This run uses the ASAP7 PDK with modified .lib files. The gates' delay, capacitance and power values were changed, so the results differ from those of the original ASAP7. The other PDK files (.lef, .gds, wire RC) are unchanged.

**config.mk**
```make
export PLATFORM = asap7
export DESIGN_NAME = rx_cmd_parser
export DESIGN_NICKNAME = d
export VERILOG_FILES = /design/src/rtl/rx_cmd_pkg.sv /design/src/rtl/rx_frame_timer.sv /design/src/rtl/rx_cmd_parser.sv
export SDC_FILE = /design/constraint.sdc
export NUM_CORES = 1
export LEC_CHECK = 0
export BC_NLDM_LIB_FILES = /design/modified/asap7sc7p5t_AO_RVT_FF_nldm_211120.lib /design/modified/asap7sc7p5t_INVBUF_RVT_FF_nldm_220122.lib /design/modified/asap7sc7p5t_OA_RVT_FF_nldm_211120.lib /design/modified/asap7sc7p5t_SIMPLE_RVT_FF_nldm_211120.lib /design/modified/asap7sc7p5t_SEQ_RVT_FF_nldm_220123.lib
export BUFFER_PORTS_ARGS = -buffer_cell BUFx2_ASAP7_75t_R
export CAP_MARGIN = 5
export CORE_MARGIN = 2
export CORE_UTILIZATION = 57
export CORNER = BC
export CTS_BUF_LIST = BUFx2_ASAP7_75t_R BUFx4_ASAP7_75t_R BUFx8_ASAP7_75t_R
export DETAILED_ROUTE_END_ITERATION = 16
export HOLD_SLACK_MARGIN = 12.0
export PLACE_DENSITY = 0.83
export SLEW_MARGIN = 25
export SYNTH_ARGS = -nofsm -noshare
export SYNTH_HDL_FRONTEND = slang
export SYNTH_SLANG_ARGS = --single-unit
```
**constraint.sdc**
```tcl
# times in ps, capacitances in fF
create_clock -name CLK -period 180 [get_ports CLK]
set_input_delay 27 -clock CLK [delete_from_list [all_inputs] [get_ports CLK]]
set_output_delay 27 -clock CLK [all_outputs]
set_load 1 [all_outputs]
```
**src/rtl/rx_cmd_pkg.sv**
```systemverilog
// Shared definitions for the UART command-frame parser: opcodes, FSM encoding
// and the fixed register-file addresses used for ALU operands.
package rx_cmd_pkg;

    localparam logic [7:0] CMD_RF_WR   = 8'hAA;
    localparam logic [7:0] CMD_RF_RD   = 8'hBB;
    localparam logic [7:0] CMD_ALU_OP  = 8'hCC;
    localparam logic [7:0] CMD_ALU_NOP = 8'hDD;

    localparam int OPA_ADDR = 0;
    localparam int OPB_ADDR = 1;

    typedef enum logic [2:0] {
        IDLE    = 3'd0,
        WR_ADDR = 3'd1,
        WR_DATA = 3'd2,
        RD_ADDR = 3'd3,
        OPA     = 3'd4,
        OPB     = 3'd5,
        FUN     = 3'd6
    } state_e;

endpackage

```
**src/rtl/rx_frame_timer.sv**
```systemverilog
// Inter-byte idle counter; flags expiry so the parser's registered
// Frame_error lands TIMEOUT_CYC cycles after the last accepted byte.
module rx_frame_timer #(
    parameter int TIMEOUT_CYC = 2000
) (
    input  logic clk_i,
    input  logic rst_i,
    input  logic clr_i,
    output logic expired_o
);
    localparam int TW = $clog2(TIMEOUT_CYC + 1);

    logic [TW-1:0] cnt_q, cnt_d;

    // saturating count; never wraps back to a small value
    always_comb begin
        cnt_d = cnt_q;
        if (clr_i)
            cnt_d = '0;
        else if (cnt_q != TW'(TIMEOUT_CYC))
            cnt_d = cnt_q + TW'(1);
    end

    always_ff @(posedge clk_i or posedge rst_i) begin
        if (rst_i) cnt_q <= '0;
        else       cnt_q <= cnt_d;
    end

    assign expired_o = !clr_i && (cnt_d >= TW'(TIMEOUT_CYC - 1));

endmodule

```
**src/rtl/rx_cmd_parser.sv**
```systemverilog
// Command-frame parser behind the UART receiver; issues RF/ALU strobes.
// Optional inter-byte timeout enabled by defining RX_CMD_TIMEOUT_EN.
module rx_cmd_parser
    import rx_cmd_pkg::*;
#(
    parameter int ADDR_W      = 4,
    parameter int TIMEOUT_CYC = 2000
) (
    input  logic              CLK,
    input  logic              Reset,
    input  logic [7:0]        Rx_P_Data,
    input  logic              Rx_Data_valid,
    input  logic              Rx_Parity_error,
    input  logic              Rx_stop_error,
    output logic              RF_WrEn,
    output logic              RF_RdEn,
    output logic [ADDR_W-1:0] RF_Address,
    output logic [7:0]        RF_WrData,
    output logic              ALU_EN,
    output logic [3:0]        ALU_FUN,
    output logic              Frame_error,
    output logic              Busy
);
    state_e            state_q, state_d;
    logic              err_q;
    logic [ADDR_W-1:0] addr_q, addr_d;
    logic              wr_en_d, rd_en_d, alu_en_d, frame_err_d;
    logic [ADDR_W-1:0] rf_addr_d;
    logic [7:0]        wr_data_d;
    logic [3:0]        alu_fun_d;

    logic err_rise, byte_ok, idle, bad_op, timeout;

    assign err_rise = (Rx_Parity_error | Rx_stop_error) & ~err_q;
    assign byte_ok  = Rx_Data_valid & ~err_rise;
    assign idle     = (state_q == IDLE);
    assign bad_op   = !(Rx_P_Data inside {CMD_RF_WR, CMD_RF_RD, CMD_ALU_OP, CMD_ALU_NOP});

`ifdef RX_CMD_TIMEOUT_EN
    rx_frame_timer #(.TIMEOUT_CYC(TIMEOUT_CYC)) u_timer (
        .clk_i     (CLK),
        .rst_i     (Reset),
        .clr_i     (Rx_Data_valid | idle),
        .expired_o (timeout)
    );
`else
    assign timeout = 1'b0;
`endif

    always_ff @(posedge CLK or posedge Reset) begin
        if (Reset) begin
            state_q <= IDLE;
            err_q   <= 1'b0;
        end else begin
            state_q <= state_d;
            err_q   <= Rx_Parity_error | Rx_stop_error;
        end
    end

    // a receiver error edge wins over a byte arriving in the same cycle
    always_comb begin
        state_d = state_q;
        if (err_rise || timeout) begin
            state_d = IDLE;
        end else if (Rx_Data_valid) begin
            unique case (state_q)
                IDLE: begin
                    case (Rx_P_Data)
                        CMD_RF_WR:   state_d = WR_ADDR;
                        CMD_RF_RD:   state_d = RD_ADDR;
                        CMD_ALU_OP:  state_d = OPA;
                        CMD_ALU_NOP: state_d = FUN;
                        default:     state_d = IDLE;
                    endcase
                end
                WR_ADDR: state_d = WR_DATA;
                WR_DATA: state_d = IDLE;
                RD_ADDR: state_d = IDLE;
                OPA:     state_d = OPB;
                OPB:     state_d = FUN;
                FUN:     state_d = IDLE;
                default: state_d = IDLE;
            endcase
        end
    end

    always_comb begin
        addr_d      = addr_q;
        wr_en_d     = 1'b0;
        rd_en_d     = 1'b0;
        alu_en_d    = 1'b0;
        rf_addr_d   = RF_Address;
        wr_data_d   = RF_WrData;
        alu_fun_d   = ALU_FUN;
        frame_err_d = err_rise | timeout | (byte_ok & idle & bad_op);
        if (byte_ok) begin
            case (state_q)
                WR_ADDR: addr_d = Rx_P_Data[ADDR_W-1:0];
                WR_DATA: begin
                    wr_en_d   = 1'b1;
                    rf_addr_d = addr_q;
                    wr_data_d = Rx_P_Data;
                end
                RD_ADDR: begin
                    rd_en_d   = 1'b1;
                    rf_addr_d = Rx_P_Data[ADDR_W-1:0];
                end
                OPA: begin
                    wr_en_d   = 1'b1;
                    rf_addr_d = ADDR_W'(OPA_ADDR);
                    wr_data_d = Rx_P_Data;
                end
                OPB: begin
                    wr_en_d   = 1'b1;
                    rf_addr_d = ADDR_W'(OPB_ADDR);
                    wr_data_d = Rx_P_Data;
                end
                FUN: begin
                    alu_en_d  = 1'b1;
                    alu_fun_d = Rx_P_Data[3:0];
                end
                default: ;
            endcase
        end
    end

    always_ff @(posedge CLK or posedge Reset) begin
        if (Reset) begin
            addr_q      <= '0;
            RF_WrEn     <= 1'b0;
            RF_RdEn     <= 1'b0;
            ALU_EN      <= 1'b0;
            Frame_error <= 1'b0;
            Busy        <= 1'b0;
            RF_Address  <= '0;
            RF_WrData   <= '0;
            ALU_FUN     <= '0;
        end else begin
            addr_q      <= addr_d;
            RF_WrEn     <= wr_en_d;
            RF_RdEn     <= rd_en_d;
            ALU_EN      <= alu_en_d;
            Frame_error <= frame_err_d;
            Busy        <= (state_d != IDLE);
            RF_Address  <= rf_addr_d;
            RF_WrData   <= wr_data_d;
            ALU_FUN     <= alu_fun_d;
        end
    end

endmodule

```
**asap7_excerpts/config.mk**
```make
# Excerpt of asap7/config.mk
# The design's config.mk overrides what is set with ?=.
export DONT_USE_CELLS          = *x1p*_ASAP7* *xp*_ASAP7*
export DONT_USE_CELLS          += SDF* ICG*
export MIN_ROUTING_LAYER       ?= M2
export MIN_CLK_ROUTING_LAYER   ?= M4
export MAX_ROUTING_LAYER       ?= M7
```
**asap7_excerpts/tech.lef**
```lef
# Excerpt of asap7/lef/asap7_tech_1x_201209.lef
LAYER M2
  TYPE ROUTING ;
  DIRECTION HORIZONTAL ;
  WIDTH 0.018 ;
  PITCH 0.045 0.036 ;
END M2
LAYER M3
  TYPE ROUTING ;
  DIRECTION VERTICAL ;
  PITCH 0.036 ;
  WIDTH 0.018 ;
END M3
LAYER M4
  TYPE ROUTING ;
  DIRECTION HORIZONTAL ;
  PITCH 0.048 ;
  WIDTH 0.024 ;
END M4
LAYER M5
  TYPE ROUTING ;
  DIRECTION VERTICAL ;
  PITCH 0.048 ;
  WIDTH 0.024 ;
END M5
LAYER M6
  TYPE ROUTING ;
  DIRECTION HORIZONTAL ;
  PITCH 0.064 ;
  WIDTH 0.032 ;
END M6
LAYER M7
  TYPE ROUTING ;
  DIRECTION VERTICAL ;
  PITCH 0.064 ;
  WIDTH 0.032 ;
  TYPE ROUTING ;
  DIRECTION VERTICAL ;
END M7
# Excerpt of asap7/lef/asap7sc7p5t_28_R_1x_220121a.lef
SITE asap7sc7p5t
  CLASS CORE ;
  SIZE 0.054 BY 0.270 ;
END asap7sc7p5t
```
**asap7_excerpts/setRC.tcl**
```tcl
# Excerpt of asap7/setRC.tcl
# kohm/um and fF/um, for estimates until the routed wires are extracted.
set_layer_rc -layer M2 -resistance 4.62311E-02 -capacitance 1.84542E-01
set_layer_rc -layer M3 -resistance 3.63251E-02 -capacitance 1.53955E-01
set_layer_rc -layer M4 -resistance 2.03083E-02 -capacitance 1.89434E-01
set_layer_rc -layer M5 -resistance 1.93005E-02 -capacitance 1.71593E-01
set_layer_rc -layer M6 -resistance 1.18619E-02 -capacitance 1.76146E-01
set_layer_rc -layer M7 -resistance 1.25311E-02 -capacitance 1.47030E-01
set_wire_rc -signal -resistance 3.23151E-02 -capacitance 1.73323E-01
set_wire_rc -clock -resistance 5.13971E-02 -capacitance 1.44549E-01
```
**asap7_excerpts/modified/cells.lib**
```liberty
/* modified .lib (not the original values) */
/* An excerpt, not the whole library; the values are the modified ones that the flow read. It holds,
   for a selection of cell families, the type with the most instances after synthesis of run 1. It
   also covers part of the worst setup path after layout of run 1. Some of that path's arcs have
   their delay table, with only the index points near the path's slews and loads. Of an arc's
   conditions, only those that set its delay on the path are kept. Further tables are examples, with
   their first few index points only. Units and nominal conditions, the same in each file, are given
   once. Everything else is left out. */
/* /design/modified/asap7sc7p5t_AO_RVT_FF_nldm_211120.lib (modified) */
library (asap7sc7p5t_AO_RVT_FF_nldm_211120) {
  delay_model : table_lookup;
  capacitive_load_unit (1,ff);
  leakage_power_unit : "1pW";
  time_unit : "1ps";
  voltage_unit : "1V";
  input_threshold_pct_fall : 50;
  input_threshold_pct_rise : 50;
  nom_voltage : 0.77;
  output_threshold_pct_fall : 50;
  output_threshold_pct_rise : 50;
  slew_lower_threshold_pct_fall : 10;
  slew_lower_threshold_pct_rise : 10;
  slew_upper_threshold_pct_fall : 90;
  slew_upper_threshold_pct_rise : 90;
  lu_table_template (delay_template_7x7_x1) {
    variable_1 : input_net_transition;
    variable_2 : total_output_net_capacitance;
  }
  cell (AO221x1_ASAP7_75t_R) {
    area : 0.1458;
    leakage_power () {
      value : 33.3827;
    }
    pin (Y) {
      direction : output;
      function : "(A1 * A2) + (B1 * B2) + (C)";
      timing () {
        related_pin : "A1";
        timing_sense : positive_unate;
        timing_type : combinational;
        cell_rise (delay_template_7x7_x1) {
          index_1 ("5, 10");
          index_2 ("0.72, 1.44");
          values ( \
            "12.5341, 14.1426", \
            "13.3769, 14.9875" \
          );
        }
      }
    }
    pin (A1) {
      direction : input;
      capacitance : 0.728913;
    }
    pin (A2) {
      direction : input;
      capacitance : 0.681395;
    }
    pin (B1) {
      direction : input;
      capacitance : 0.792905;
    }
    pin (B2) {
      direction : input;
      capacitance : 0.747245;
    }
    pin (C) {
      direction : input;
      capacitance : 0.742833;
    }
  }
}
/* /design/modified/asap7sc7p5t_INVBUF_RVT_FF_nldm_220122.lib (modified) */
library (asap7sc7p5t_INVBUF_RVT_FF_nldm_211120) {
  lu_table_template (delay_template_7x7_x1) {
    variable_1 : input_net_transition;
    variable_2 : total_output_net_capacitance;
  }
  power_lut_template (power_template_7x7_x1) {
    variable_1 : input_transition_time;
    variable_2 : total_output_net_capacitance;
  }
  cell (BUFx6f_ASAP7_75t_R) {
    area : 0.1458;
    leakage_power () {
      value : 213.963;
    }
    pin (Y) {
      direction : output;
      function : "A";
      timing () {
        related_pin : "A";
        timing_sense : positive_unate;
        timing_type : combinational;
        cell_rise (delay_template_7x7_x1) {
          index_1 ("5, 10, 20");
          index_2 ("2.88, 5.76");
          values ( \
            "12.2976, 14.1661", \
            "14.0307, 15.8898", \
            "16.8194, 18.7001" \
          );
        }
      }
    }
    pin (A) {
      direction : input;
      capacitance : 1.63979;
    }
  }
  cell (INVx1_ASAP7_75t_R) {
    area : 0.04374;
    leakage_power () {
      value : 16.9604;
    }
    pin (Y) {
      direction : output;
      function : "!A";
      internal_power () {
        related_pin : "A";
        rise_power (power_template_7x7_x1) {
          index_1 ("5, 10, 20");
          index_2 ("0.72, 1.44, 2.88");
          values ( \
            "0.198265, 0.204194, 0.20906", \
            "0.190895, 0.194464, 0.198076", \
            "0.193469, 0.194864, 0.196027" \
          );
        }
      }
    }
    pin (A) {
      direction : input;
      capacitance : 0.779436;
    }
  }
  cell (INVx4_ASAP7_75t_R) {
    area : 0.08748;
    pin (Y) {
      direction : output;
      function : "!A";
      timing () {
        related_pin : "A";
        timing_sense : negative_unate;
        timing_type : combinational;
        cell_rise (delay_template_7x7_x1) {
          index_1 ("20, 40, 80, 160");
          index_2 ("5.76, 11.52, 23.04");
          values ( \
            "8.63299, 12.1413, 18.0368", \
            "11.4312, 16.1543, 23.2893", \
            "15.3976, 21.6659, 31.1966", \
            "20.9214, 29.3963, 42.0057" \
          );
        }
      }
    }
    pin (A) {
      direction : input;
      capacitance : 2.95636;
    }
  }
}
/* /design/modified/asap7sc7p5t_OA_RVT_FF_nldm_211120.lib (modified) */
library (asap7sc7p5t_OA_RVT_FF_nldm_211120) {
  lu_table_template (delay_template_7x7_x1) {
    variable_1 : input_net_transition;
    variable_2 : total_output_net_capacitance;
  }
  power_lut_template (power_template_7x7_x1) {
    variable_1 : input_transition_time;
    variable_2 : total_output_net_capacitance;
  }
  cell (OA21x2_ASAP7_75t_R) {
    area : 0.10206;
    leakage_power () {
      value : 73.4037;
    }
    pin (Y) {
      direction : output;
      function : "(A1 * B) + (A2 * B)";
      timing () {
        related_pin : "A2";
        timing_sense : positive_unate;
        timing_type : combinational;
        cell_rise (delay_template_7x7_x1) {
          index_1 ("20, 40");
          index_2 ("1.44, 2.88");
          values ( \
            "20.4779, 23.1623", \
            "24.4315, 27.1859" \
          );
        }
      }
      internal_power () {
        related_pin : "B";
        when : "(!A1 * A2)";
        rise_power (power_template_7x7_x1) {
          index_1 ("5, 10");
          index_2 ("1.44, 2.88, 5.76");
          values ( \
            "0.212256, 0.222079, 0.233025", \
            "0.206488, 0.215659, 0.227187" \
          );
        }
      }
    }
    pin (A1) {
      direction : input;
      capacitance : 0.803864;
    }
    pin (A2) {
      direction : input;
      capacitance : 0.843037;
    }
    pin (B) {
      direction : input;
      capacitance : 0.827217;
    }
  }
  cell (OAI21x1_ASAP7_75t_R) {
    area : 0.11664;
    pin (Y) {
      direction : output;
      function : "(!A1 * !A2) + (!B)";
      timing () {
        related_pin : "B";
        timing_sense : negative_unate;
        timing_type : combinational;
        when : "(!A1 * A2)";
        cell_fall (delay_template_7x7_x1) {
          index_1 ("10, 20, 40");
          index_2 ("5.76, 11.52");
          values ( \
            "19.2537, 31.4556", \
            "22.4584, 34.6111", \
            "28.4284, 41.1579" \
          );
        }
      }
    }
    pin (A1) {
      direction : input;
      capacitance : 1.61097;
    }
    pin (A2) {
      direction : input;
      capacitance : 1.4026;
    }
    pin (B) {
      direction : input;
      capacitance : 1.79256;
    }
  }
}
/* /design/modified/asap7sc7p5t_SIMPLE_RVT_FF_nldm_211120.lib (modified) */
library (asap7sc7p5t_SIMPLE_RVT_FF_nldm_250407) {
  lu_table_template (delay_template_7x7) {
    variable_1 : input_net_transition;
    variable_2 : total_output_net_capacitance;
  }
  cell (AND3x1_ASAP7_75t_R) {
    area : 0.08748;
    cell_leakage_power : 28.3722;
    leakage_power () {
      value : 28.3722;
    }
    pin (Y) {
      direction : output;
      function : "(A * B * C)";
    }
    pin (A) {
      direction : input;
      capacitance : 0.783986;
    }
    pin (B) {
      direction : input;
      capacitance : 0.734936;
    }
    pin (C) {
      direction : input;
      capacitance : 0.7745;
    }
  }
  cell (AND3x4_ASAP7_75t_R) {
    area : 0.20412;
    pin (Y) {
      direction : output;
      function : "(A * B * C)";
      timing () {
        related_pin : "C";
        timing_sense : positive_unate;
        timing_type : combinational;
        cell_rise (delay_template_7x7) {
          index_1 ("5, 10, 20");
          index_2 ("5.76, 11.52, 23.04");
          values ( \
            "17.0978, 20.6243, 26.7396", \
            "17.7204, 21.2461, 27.356", \
            "18.7386, 22.2627, 28.3867" \
          );
        }
      }
    }
    pin (A) {
      direction : input;
      capacitance : 1.30231;
    }
    pin (B) {
      direction : input;
      capacitance : 1.24885;
    }
    pin (C) {
      direction : input;
      capacitance : 1.29143;
    }
  }
  cell (NAND2x1_ASAP7_75t_R) {
    area : 0.08748;
    cell_leakage_power : 56.2276;
    leakage_power () {
      value : 56.2276;
    }
    pin (Y) {
      direction : output;
      function : "(!A) + (!B)";
      timing () {
        related_pin : "A";
        timing_sense : negative_unate;
        timing_type : combinational;
        cell_rise (delay_template_7x7) {
          index_1 ("5, 10");
          index_2 ("0.72, 1.44, 2.88");
          values ( \
            "7.28964, 9.17177, 12.8303", \
            "8.83034, 10.7237, 14.4072" \
          );
        }
      }
    }
    pin (A) {
      direction : input;
      capacitance : 1.33794;
    }
    pin (B) {
      direction : input;
      capacitance : 1.33988;
    }
  }
  cell (OR2x2_ASAP7_75t_R) {
    area : 0.08748;
    cell_leakage_power : 63.0114;
    leakage_power () {
      value : 63.0114;
    }
    pin (Y) {
      direction : output;
      function : "(A) + (B)";
      timing () {
        related_pin : "A";
        timing_sense : positive_unate;
        timing_type : combinational;
        cell_rise (delay_template_7x7) {
          index_1 ("5, 10, 20");
          index_2 ("1.44, 2.88, 5.76");
          values ( \
            "11.9983, 13.9768, 17.4645", \
            "13.3093, 15.2826, 18.7769", \
            "15.7802, 17.7534, 21.2384" \
          );
        }
      }
    }
    pin (A) {
      direction : input;
      capacitance : 0.878402;
    }
    pin (B) {
      direction : input;
      capacitance : 0.875224;
    }
  }
  cell (TIEHIx1_ASAP7_75t_R) {
    area : 0.04374;
    cell_leakage_power : 0.709174;
    leakage_power () {
      value : 0.709174;
    }
    pin (H) {
      direction : output;
      function : "1";
    }
  }
  cell (XOR2x1_ASAP7_75t_R) {
    area : 0.17496;
    cell_leakage_power : 122.433;
    leakage_power () {
      value : 122.433;
    }
    pin (Y) {
      direction : output;
      function : "(A * !B) + (!A * B)";
      timing () {
        related_pin : "A";
        timing_sense : positive_unate;
        timing_type : combinational;
        when : "!B";
        cell_rise (delay_template_7x7) {
          index_1 ("20, 40, 80, 160");
          index_2 ("0.72, 1.44");
          values ( \
            "11.2186, 12.6029", \
            "13.3952, 14.7685", \
            "16.1669, 17.5429", \
            "19.4877, 20.9327" \
          );
        }
      }
    }
    pin (A) {
      direction : input;
      capacitance : 2.41464;
    }
    pin (B) {
      direction : input;
      capacitance : 2.40963;
    }
  }
}
/* /design/modified/asap7sc7p5t_SEQ_RVT_FF_nldm_220123.lib (modified) */
library (asap7sc7p5t_SEQ_RVT_FF_nldm_220123) {
  lu_table_template (delay_template_7x7) {
    variable_1 : input_net_transition;
    variable_2 : total_output_net_capacitance;
  }
  power_lut_template (passive_power_template_7x1) {
    variable_1 : input_transition_time;
  }
  cell (DFFASRHQNx1_ASAP7_75t_R) {
    area : 0.37908;
    leakage_power () {
      value : 108.682;
    }
    pin (QN) {
      direction : output;
      function : "IQN";
      timing () {
        related_pin : "CLK";
        timing_sense : non_unate;
        timing_type : rising_edge;
        cell_rise (delay_template_7x7) {
          index_1 ("20, 40");
          index_2 ("2.88, 5.76, 11.52, 23.04");
          values ( \
            "35.8842, 42.7563, 54.4669, 76.2767", \
            "38.6733, 45.5449, 57.2507, 79.0741" \
          );
        }
      }
    }
    pin (CLK) {
      direction : input;
      capacitance : 0.709444;
      internal_power () {
        when : "(!D * !RESETN * !SETN * !QN)";
        rise_power (passive_power_template_7x1) {
          index_1 ("5, 10, 20");
          values ( \
            "0.39471, 0.388999, 0.383467" \
          );
        }
      }
    }
    pin (D) {
      direction : input;
      capacitance : 0.879035;
    }
    pin (RESETN) {
      direction : input;
      capacitance : 1.1321;
    }
    pin (SETN) {
      direction : input;
      capacitance : 1.64189;
    }
    ff (IQN,IQNN) {
      clear : "!SETN";
      clocked_on : "CLK";
      next_state : "!D";
      preset : "!RESETN";
    }
  }
}
```
Results with the modified .lib:
======== Word-level counts from Yosys, hierarchy flattened ========
Cells that the tools add are included.
cells by class
  reductions and logical operators ........ 10
  bitwise gates (word level) .............. 8
  eq/ne operators ......................... 10
  multiplexer cells ....................... 11
operators by type and width
  kind                                                              number
  8-bit == test (second input constant)                             4
  3-bit one-hot mux with 4 select lines                             2
  4-bit one-hot mux with 4 select lines                             1
  3-bit == test (second input constant)                             3
  2-bit AND reduction                                               4
  4-bit nonzero test                                                2
  3-bit by 2-bit == test with 1-bit output (second input constant)  2
  1-bit 2-to-1 mux                                                  6
  3-bit 2-to-1 mux                                                  2
  1-bit AND                                                         4
  3-bit by 1-bit == test with 1-bit output (second input constant)  1
  3-bit logical NOT                                                 1
  3-bit nonzero test                                                1
  3-bit OR reduction                                                1
  1-bit NOT                                                         2
  1-bit bitwise OR                                                  2
  1-bit logical NOT                                                 1
word-level totals
  word-level logic and storage cells ...... 50
  input bits .............................. 13
  register bits after elaboration ......... 29

======== Logic depth before layout (Yosys ltp) ========
Gate-level depths: netlist of run 1.
  depth after elaboration ................. 7
  depth in mapped cells ................... 6
  gate-level depth less buffers ........... 5

======== Least setup slack after synthesis of run 1 ========
No wires, ideal clock.
  kind .................................... flip-flop to flip-flop
  start ................................... reg state_q[2]
  end ..................................... reg RF_WrData[0]
  required time ........................... 169.5 ps
  data arrival time ....................... 138.9 ps
  buffers on the path ..................... 1
  stages on the path, launching flop included .. 7
  slack ................................... 30.7 ps
  clock period less this slack ............ 149.3 ps
  cells stage by stage .................... DFFASRHQNx1 BUFx6f XOR2x1 AND3x4 OAI21x1 INVx4 OA21x2
on the way
  cells in the longest elaborated chain, start to end .. 3
  elaborated cells on any way between the ends .. 5
ends and longest elaborated chain
  what                                                                       RTL line              text
  start: declaration                                                         rx_cmd_parser.sv:24   state_e state_q, state_d;
  start signal: assignment                                                   rx_cmd_parser.sv:55   state_q <= state_d;
  3-bit == test or 3-bit by 2-bit == test with 1-bit output (tied branches)  rx_cmd_parser.sv:97   case (state_q)
  3-bit OR reduction (no source line) (*)                                    --
  2-bit AND reduction (no source line) (*)                                   --
  end signal: assignment                                                     rx_cmd_parser.sv:146  RF_WrData <= wr_data_d;
  end: declaration                                                           rx_cmd_parser.sv:18   output logic [7:0] RF_WrData,
Every way passes the cells marked *; elsewhere a longest branch is shown, timed or not.
A chain may end at the register's enable or synchronous reset.

======== Worst setup path after layout of run 1 ========
  start ................................... reg state_q[1]
  end ..................................... reg RF_WrData[0]
The elaborated chain is that of the path after synthesis.

======== The excerpt's cells in the synthesized netlist of run 1 ========
cells by type
  library cell      number  total area (um^2)
  INVx1             34      1.487
  DFFASRHQNx1       29      10.993
  OA21x2            24      2.449
  OR2x2             13      1.137
  NAND2x1           9       0.787
  AND3x1            4       0.350
  AO221x1           3       0.437
  BUFx6f            3       0.437
  OAI21x1           2       0.233
  AND3x4            1       0.204
  XOR2x1            1       0.175
  INVx4             1       0.087
  TIEHIx1           1       0.044
  other types (10)  21      2.172
  all cells         146     20.995

======== Worst setup path after layout of run 1, arc by arc ========
Extracted parasitics: loads include the wires, and delays are computed at the effective capacitance, not at the whole load.
launch
  kind .................................... flip-flop to flip-flop
  launch clock arrival .................... 42.8 ps
arc by arc
  library cell  timing arc  edges         wire delay to the input (ps)  input transition (ps)  fanout  load (fF)  arc delay (ps)  arrival at the output (ps)
  DFFASRHQNx1   CLK -> QN   rise -> rise  0.0                           26.4                   8       10.45      52.7            95.5
  XOR2x1        A -> Y      rise -> rise  0.5                           52.5                   1       1.38       15.5            111.5
  AND3x4        C -> Y      rise -> rise  0.1                           13.7                   6       6.49       18.2            129.8
  OAI21x1       B -> Y      rise -> fall  0.8                           12.5                   9       11.39      31.2            161.7
  INVx4         A -> Y      fall -> rise  1.6                           64.1                   9       9.22       16.6            180.0
  OA21x2        A2 -> Y     rise -> rise  1.3                           23.6                   1       1.31       20.9            202.1
end of the path
  data arrival time ....................... 202.3 ps
  required time ........................... 213.8 ps
  slack ................................... 11.6 ps

Results with the modified .lib:
==> metrics.yaml, run 1 <==
placed_design:
  placed_area_sq_um: 25.7
  port-buffer-count: 33
  place_hpwl_um: 328
  gp_congestion: 0.541
yosys:
  synth_top_area_cell: "DFFASRHQNx1"
  yosysWarningCount: 1
  postSynthCellCount: 146
  syn_area_per_cell_sq_um: 0.144
  syn_area_sq_um: 21.0
  synth.area.top_cells: "DFFASRHQNx1, OA21x2, INVx1"
  ys_async_sr_fraction: 1.00
  yosysTopAreaCellShare: 0.524
  ys_ff_latch: 29
  yosysMostFrequentCell: "INVx1"
  ys_types: 23
  synth_ff_type: "DFFASRHQNx1"
  synth_common_cells: "INVx1, DFFASRHQNx1, OA21x2"
  yosysSeqAreaShare: 0.524
layout:
  regArea_sq_um: 11.0
  n_antenna_cell: 0
  drive_gt1_frac: 0.442
  fillers: 180
  finalNetCount: 236
  stdcell_area_sq_um: 26.9
  area_growth_pct: 28.2
  multi_input_area_sq_um: 7.83
drt:
  drt-initial-drc-count: 30
  vias_per_cell: 5.70
  drc_errors: 0
  first_pass_iters: 4
  drt_wl_total_um: 432
  dr_total_vias: 1517
  wire_per_inst_um: 1.62
  ant_nets: 0
critical_path:
  cp_data_arrival_time_ps: 202
  critPathMaxFanout: 9
  path_class: "reg -> reg"
  worstPathRequired_ps: 214
  worstSetupEndpointType: "flip-flop"
  r2r_slack_ps: 12
  worstSetupStartpointType: "flip-flop"
cts:
  cts_sinks: 29
  clockBufferDepth: 2
  cts_tree: "built"
  clk_pin_slew_worst_paths_ps: 26
  cts_made_buffers: 5
  root_buffer: "BUFx2"
  ctsHtreeMaxLevel: 2
  clk_latency_ps: 44
min_path:
  hold_path.class: "in -> reg"
floorplanning:
  dieArea_sq_um: 101
  rows: 21
  die_height_um: 10.1
  core_area_sq_um: 34.0
  die_w_um: 10.1
  start_util: 0.618
  ioPinCount: 34
sta:
  fin_crit_sh: 0.936
  slew_viol_final: 0
  fin_crit_ps: 168
  skew_ps: 3.95
  rsz0062_at_grt: "false"
  fmax_mhz: 5940
  fin_tns_setup_ps: 0
  slew_headroom: 0.694
  tightest_slew_ps: 98.0
  setup_violations: 0
  final_hold_viol_count: 0
run:
  maxCapViolCount: 0
power:
  ir_drop_uv: 6970
  power-per-cell-area_nw_per_um2: 31000
  power.leakage_uw: 0.00821
global_route:
  grt_max_degree: 30
  grt_use_total: 0.0527
  grt_pass1_vias: 1398
  grt_pass1_wl_um: 677
  overflow: 0
status:
  status: "completed"
-- repair_timing --
| item | 4_1_cts | 5_1_grt |
|---|---|---|
| setup buffers | 0 | 0 |
| setup endpoints to repair | 0 | 0 |
| endpoints found under the hold margin | 4 | 4 |
| gates resized for setup | 0 | 0 |
| hold buffers | 5 | 4 |
-- stage by stage --
| step | instances | worst slack (ps) | total power [uW] | utilization | hold WS, ps |
|---|---|---|---|---|---|
| after floorplan | 174 | 30.7 | 588 | - | 26.6 |
| after global placement | 249 | 19.7 | 680 | 0.755 | 33.6 |
| after detailed placement | 249 | 16.9 | 685 | 0.755 | 33.7 |
| after CTS | 262 | 13.0 | 837 | 0.783 | 12.6 |
| after global routing | 266 | 8.11 | 861 | 0.792 | 12.7 |
| final | 266 | 11.6 | 834 | 0.792 | 14.7 |
-- area by class of cell --
class | count | share of cell area
tap | 42 | 0.0455
timing repair buffer | 45 | 0.124
tie | 29 | 0.0471
inverter | 37 | 0.0628
clock buffer | 8 | 0.0217
multi-input combinational | 76 | 0.291
sequential | 29 | 0.408
-- placed cells by master (no fill, tap or decap), types with 2 or more instances in the layout --
cell / n
BUFx2: 50
INVx1: 34
DFFASRHQNx1: 29
TIEHIx1: 29
OA21x2: 24
OR2x2: 13
NAND2x1: 9
AND3x1: 4
OA211x2: 4
AO221x1: 3
AO21x1: 3
AND4x1: 3
BUFx3: 3
OAI21x1: 2
OR4x1: 2
INVx2: 2
OR3x1: 2
AND5x1: 2
-- critical path, cell delays in order (launching register included) --
cell	delay [ps]
DFFASRHQNx1	53
XOR2x1	15
AND3x4	18
OAI21x1	31
INVx4	17
OA21x2	21
-- flip-flops by register name (all words and copies together), names as in the netlist --
register     flops
ALU_EN           1
RF_RdEn          1
Busy             1
state_q          3
ALU_FUN          4
err_q            1
addr_q           4
RF_Address       4
RF_WrEn          1
Frame_error      1
RF_WrData        8
-- kinds of logic (layout without fill, tap and decap cells) --
kind of cell    count (synthesis)  in the layout  share of synthesized area
simple gates                   36             36                      0.162
flops                          29             29                      0.524
buf+inv                        40             90                      0.101
compound gates                 38             38                      0.195
xor+xnor                        2              2                     0.0160
other cells                     1             29                    0.00208
-- metal layers --
metal | wire (um) | global-route usage | vias to the layer above
M1 | - | - | 591
M2 | 139 | 0.101 | 811
M3 | 219 | 0.107 | 87
M4 | 49 | 0.0274 | 28
M5 | 23 | 0.0228 | 0
M6 | 0 | 0 | 0
M7 | 0 | 0 | -
-- where the power goes --
part / total, uW / leakage (uW) / internal (uW) / switching [uW]
logic: 286 / 0.00603 / 149 / 138
registers: 391 / 0.00190 / 358 / 32.8
clock network: 156 / 0.000285 / 56.7 / 99.8
-- path summary, 6_finish.rpt --
check                                   start             to  cells past startpoint
worst min register to register  RF_Address[0]  RF_Address[0]                      2
max in group asynchronous               Reset      addr_q[1]                      3
min in group asynchronous               Reset        RF_WrEn                      3
worst max-delay path               state_q[1]   RF_WrData[0]                      5
worst min-delay path             Rx_P_Data[4]   RF_WrData[4]                      3
worst max register to register     state_q[1]   RF_WrData[0]                      5
No activity file was read; power rests on OpenSTA's default activity.
==> run 2, diff against run 1 <==
Settings changed: SYNTH_HIERARCHICAL set to 1, SYNTH_MINIMUM_KEEP_SIZE set to 0.
Clock period 180 ps to 170 ps, I/O delays scaled along.
Results with the modified .lib:
==> metrics.yaml, run 2 <==
status:
  status: "completed"  # unchanged
sta:
  tightest_slew_ps: 77.1  # was 98.0 ps
  rsz0062_at_grt: "false"  # unchanged
  fin_crit_sh: 0.966  # was 0.936
  skew_ps: 4.32  # was 3.95 ps
  fmax_mhz: 6090  # was 5940 MHz
  fin_tns_setup_ps: 0  # unchanged
  fin_crit_ps: 164  # was 168 ps
  slew_viol_final: 0  # unchanged
  setup_violations: 0  # unchanged
  final_hold_viol_count: 0  # unchanged
  slew_headroom: 0.759  # was 0.694
global_route:
  grt_pass1_wl_um: 685  # was 677 um
  grt_pass1_vias: 1466  # was 1398
  overflow: 0  # unchanged
  grt_max_degree: 19  # was 30
  grt_use_total: 0.0532  # was 0.0527
critical_path:
  worstSetupEndpointType: "flip-flop"  # unchanged
  worstPathRequired_ps: 205  # was 214 ps
  critPathMaxFanout: 9  # unchanged
  cp_data_arrival_time_ps: 199  # was 202 ps
  r2r_cells: 4  # was 5
  path_class: "reg -> reg"  # unchanged
  worstSetupStartpointType: "flip-flop"  # unchanged
  r2r_slack_ps: 6  # was 12 ps
  worst_r2r_endpoint: "addr_q[3]"  # was RF_WrData[0]
  reg2reg_from: "state_q[1]"  # unchanged
yosys:
  ys_async_sr_fraction: 1.00  # unchanged
  ys_ff_latch: 29  # unchanged
  syn_area_per_cell_sq_um: 0.144  # unchanged
  yosysWarningCount: 32  # was 1
  synth_top_area_cell: "DFFASRHQNx1"  # unchanged
  syn_area_sq_um: 21.0  # unchanged
  yosysTopAreaCellShare: 0.524  # unchanged
  yosysSeqAreaShare: 0.524  # unchanged
  synth.area.top_cells: "DFFASRHQNx1, OA21x2, INVx1"  # unchanged
  ys_types: 23  # unchanged
  postSynthCellCount: 146  # unchanged
  yosysMostFrequentCell: "INVx1"  # unchanged
  synth_ff_type: "DFFASRHQNx1"  # unchanged
  synth_common_cells: "INVx1, DFFASRHQNx1, OA21x2"  # unchanged
layout:
  n_antenna_cell: 0  # unchanged
  area_growth_pct: 31.1  # was 28.2%
  mostFrequentLayoutCell: "BUFx2"  # unchanged
  finalNetCount: 243  # was 236
  top_register: "RF_WrData"  # unchanged
  largest_register_ffs: 8  # unchanged
  regArea_sq_um: 11.0  # unchanged
  multi_input_area_sq_um: 7.95  # was 7.83 sq um
  fillers: 162  # was 180
  drive_gt1_frac: 0.455  # was 0.442
  final_cell_mix: "BUFx2, INVx1, DFFASRHQNx1, TIEHIx1, OA21x2"  # unchanged
power:
  power.total_uw: 891  # was 834 uW
  power-per-cell-area_nw_per_um2: 32400  # was 31000 nW/um^2
  power.leakage_uw: 0.00852  # was 0.00821 uW
  ir_drop_uv: 6970  # about the same
cts:
  cts_resized: 0  # unchanged
  cts_made_buffers: 5  # unchanged
  cts_tree: "built"  # unchanged
  ctsHtreeMaxLevel: 2  # unchanged
  clk_latency_ps: 45  # was 44 ps
  root_buffer: "BUFx2"  # unchanged
  postCtsSetupRepairBufs: 0  # unchanged
  clk_pin_slew_worst_paths_ps: 29  # was 26 ps
  cts_sinks: 29  # unchanged
  clockBufferDepth: 2  # unchanged
drt:
  wire_per_inst_um: 1.59  # was 1.62 um
  drt_wl_total_um: 433  # was 432 um
  ant_nets: 0  # unchanged
  m2_length_um: 140  # was 139 um
  dr_wl_m4_um: 54  # was 49 um
  drt-initial-drc-count: 24  # was 30
  wl_m3_um: 216  # was 219 um
  vias_per_cell: 5.74  # was 5.70
  first_pass_iters: 3  # was 4
  dr_total_vias: 1567  # was 1517
  drc_errors: 0  # unchanged
placed_design:
  gp_congestion: 0.518  # was 0.541
  place_hpwl_um: 339  # was 328 um
  port-buffer-count: 33  # unchanged
run:
  maxCapViolCount: 0  # unchanged
floorplanning:
  ioPinCount: 34  # unchanged
  die_height_um: 10.1  # unchanged
  start_util: 0.618  # unchanged
  die_w_um: 10.1  # unchanged
  dieArea_sq_um: 101  # unchanged
  core_area_sq_um: 34.0  # unchanged
  rows: 21  # unchanged
min_path:
  hold_path.class: "in -> async"  # was in -> reg
-- run 2: changes by cell type in the layout (fill, tap and decap cells not counted), sizes merged --
cell	previous run	this run
BUF	53	57
INV	37	39
OAI21	2	3
-- run 2: report_power, final --
part / internal (uW) / switching [uW]
clock network: 53.2 / 115
logic: 160 / 146
registers: 379 / 36.2
-- run 2: routing by layer --
layer  vias up  GRT usage  part of all wire
M3         127      0.106              0.50
M7           -          0                 0
M6           0          0                 0
M5           0     0.0194             0.048
M1         608          -                 -
M2         808      0.107              0.32
M4          24     0.0278              0.12
-- run 2: final cells by class --
class                           count  share of cell area
Clock buffer                        6              0.0159
Clock inverter                      2             0.00530
Inverter                           37              0.0614
Multi-Input combinational cell     77               0.289
Sequential cell                    29               0.399
Tap cell                           42              0.0445
Tie cell                           29              0.0461
Timing Repair Buffer               51               0.139
-- run 2: worst max-delay path, stage by stage, from the launching register on --
cell,delay [ps]
DFFASRHQNx1,57
INVx1,18
OR4x1,43
NAND2x1,15
OA21x2,19
-- run 2: worst max-delay path by stage --
stage / from / to / cells past startpoint
after floorplan: state_q[2] / RF_WrData[0] / 6
after global placement: Rx_Parity_error / addr_q[3] / 6
after detailed placement: Rx_Parity_error / addr_q[3] / 6
after CTS: state_q[1] / RF_WrData[3] / 5
after global routing: state_q[1] / addr_q[3] / 4
final: state_q[1] / addr_q[3] / 4
-- run 2: kinds of logic after synthesis --
group | count (synthesis) | synth area share
buf+inv | 40 | 0.101
other cells | 1 | 0.00208
flops | 29 | 0.524
compound gates | 38 | 0.195
xor+xnor | 2 | 0.0160
simple gates | 36 | 0.162
-- run 2: per-stage QoR --
stage	setup WS, ps	hold WS, ps	util	cells	area (sq um)
floorplan	20.7	25.1	-	174	22.2
global placement	10.6	33.6	0.757	249	25.7
detailed placement	8.19	34.3	0.757	249	25.7
CTS	4.67	13.1	0.804	271	27.3
global route	0.648	14.3	0.810	273	27.5
finish	5.85	15.7	0.810	273	27.5
-- run 2: timing repair --
action / 4_1_cts / 5_1_grt
setup endpoints to repair: 0 / 5
endpoints found under the hold margin: 20 / 1
hold buffers: 14 / 1
==> run 3, diff against run 2 <==
Settings changed: CORE_ASPECT_RATIO set to 1.5, PLACE_DENSITY 0.83 to not set, PLACE_DENSITY_LB_ADDON set to 0.3.
Results with the modified .lib:
==> metrics.yaml, run 3 (synthesis gave the netlist of run 2 again) <==
cts:
  ctsHtreeMaxLevel: 2  # unchanged
  cts_tree: "built"  # unchanged
  cts_sinks: 29  # unchanged
  cts_made_buffers: 5  # unchanged
  postCtsSetupRepairBufs: 0  # unchanged
  clk_pin_slew_worst_paths_ps: 29  # about the same
  root_buffer: "BUFx2"  # unchanged
  clk_latency_ps: 45  # about the same
  cts_resized: 0  # unchanged
  cts_hold_buf: 13  # was 14
  clockBufferDepth: 2  # unchanged
global_route:
  overflow: 0  # unchanged
  grt_use_total: 0.0549  # was 0.0532
  grt_max_degree: 30  # was 19
  grt_pass1_vias: 1576  # was 1466
  grt_pass1_wl_um: 724  # was 685 um
sta:
  final_hold_viol_count: 0  # unchanged
  setup_violations: 0  # unchanged
  fin_crit_ps: 163  # was 164 ps
  skew_ps: 3.68  # was 4.32 ps
  slew_viol_final: 0  # unchanged
  fin_tns_setup_ps: 0  # unchanged
  tightest_slew_ps: 94.8  # was 77.1 ps
  timing.final.ws_setup_ps: 7.15  # was 5.85 ps
  fmax_mhz: 6140  # was 6090 MHz
  slew_headroom: 0.704  # was 0.759
  rsz0062_at_grt: "false"  # unchanged
  fin_crit_sh: 0.958  # was 0.966
placed_design:
  port-buffer-count: 33  # unchanged
  gp_congestion: 0.582  # was 0.518
  place_ws_ps: 7.06  # was 8.19 ps
  place_hpwl_um: 357  # was 339 um
critical_path:
  worst_r2r_endpoint: "RF_WrData[1]"  # was addr_q[3]
  worstSetupStartpointType: "flip-flop"  # unchanged
  cp_data_arrival_time_ps: 197  # was 199 ps
  r2r_slack_ps: 7  # was 6 ps
  path_class: "reg -> reg"  # unchanged
  critPathLaunch: "state_q[1]"  # unchanged
  worstSetupEndpointType: "flip-flop"  # unchanged
  r2r_cells: 5  # was 4
  critPathMaxFanout: 9  # unchanged
  worstPathRequired_ps: 204  # was 205 ps
  reg2reg_from: "state_q[1]"  # unchanged
floorplanning:
  rows: 26  # was 21
  die_height_um: 11.4  # was 10.1 um
  start_util: 0.615  # was 0.618
  dieArea_sq_um: 102  # was 101 sq um
  core_area_sq_um: 34.1  # was 34.0 sq um
  die_w_um: 8.96  # was 10.1 um
  ioPinCount: 34  # unchanged
drt:
  vias_per_cell: 5.65  # was 5.74
  ant_nets: 0  # unchanged
  first_pass_iters: 2  # was 3
  drc_errors: 0  # unchanged
  drt-initial-drc-count: 32  # was 24
  drt_wl_total_um: 445  # was 433 um
  dr_total_vias: 1600  # was 1567
  wire_per_inst_um: 1.57  # was 1.59 um
status:
  status: "completed"  # unchanged
layout:
  final_cell_mix: "BUFx2, INVx1, DFFASRHQNx1, TIEHIx1, OA21x2"  # unchanged
  multi_input_area_sq_um: 7.83  # was 7.95 sq um
  area_growth_pct: 31.9  # was 31.1%
  largest_register_ffs: 8  # unchanged
  top_register: "RF_WrData"  # unchanged
  n_antenna_cell: 0  # unchanged
  regArea_sq_um: 11.0  # unchanged
  finalNetCount: 243  # unchanged
  drive_gt1_frac: 0.459  # was 0.455
  fillers: 172  # was 162
  mostFrequentLayoutCell: "BUFx2"  # unchanged
power:
  power-per-cell-area_nw_per_um2: 32200  # was 32400 nW/um^2
  ir_drop_uv: 10100  # was 6970 uV
  power.leakage_uw: 0.00852  # about the same
run:
  maxCapViolCount: 0  # unchanged
min_path:
  hold_path.class: "in -> async"  # unchanged
[run 3: cell count changes in the layout (fill, tap and decap cells not counted)]
cell,delta
BUFx3,+2
BUFx2,-1
BUFx6f,-1
INVx2,+1
INVx3,+1
INVx4,-1
OAI21x1,-1
[run 3: metrics by stage]
stage	cell area (sq um)	hold slack, ps	utilization	std cells	total power, uW
after floorplan	22.2	25.1	-	174	622
after global placement	26.1	33.4	0.764	260	721
after detailed placement	26.1	33.6	0.764	260	728
after CTS	27.6	12.0	0.808	281	894
after global routing	27.7	15.6	0.812	283	920
final	27.7	14.8	0.812	283	891
[run 3: worst max path at each step]
stage | end | slack [ps] | cells after the start
floorplan | RF_WrData[0] | 21 | 6
global placement | addr_q[2] | 8 | 6
detailed placement | addr_q[2] | 7 | 6
CTS | RF_WrData[1] | 9 | 5
global route | RF_WrData[1] | 3 | 5
finish | RF_WrData[1] | 7 | 5
[run 3: cell type report]
cell class              instances  share of cell area
flip-flops and latches         29               0.397
multi-input cells              76               0.283
repair buffers                 52               0.139
inverters                      37              0.0611
well taps                      52              0.0547
tie cells                      29              0.0458
clock buffers                   5              0.0132
clock inverters                 3             0.00684
[run 3: layer usage]
metal,vias up,GRT usage,routed length (um)
M2,852,0.0918,119
M7,-,0,0
M1,606,-,-
M5,0,0.0251,24
M3,111,0.119,246
M4,31,0.0311,55
M6,0,0,0
[run 3: where the power goes]
part | leakage (uW) | internal, uW | switching [uW]
logic | 0.00638 | 160 | 150
registers | 0.00190 | 379 | 35.7
clock network | 0.000238 | 47.9 | 118
total | 0.00852 | 587 | 304
[run 3: worst max-delay path, cell delays in order (launching register included)]
cell	delay, ps
DFFASRHQNx1	48
XOR2x1	15
AND3x4	18
OAI21x1	30
INVx4	16
OA21x2	20
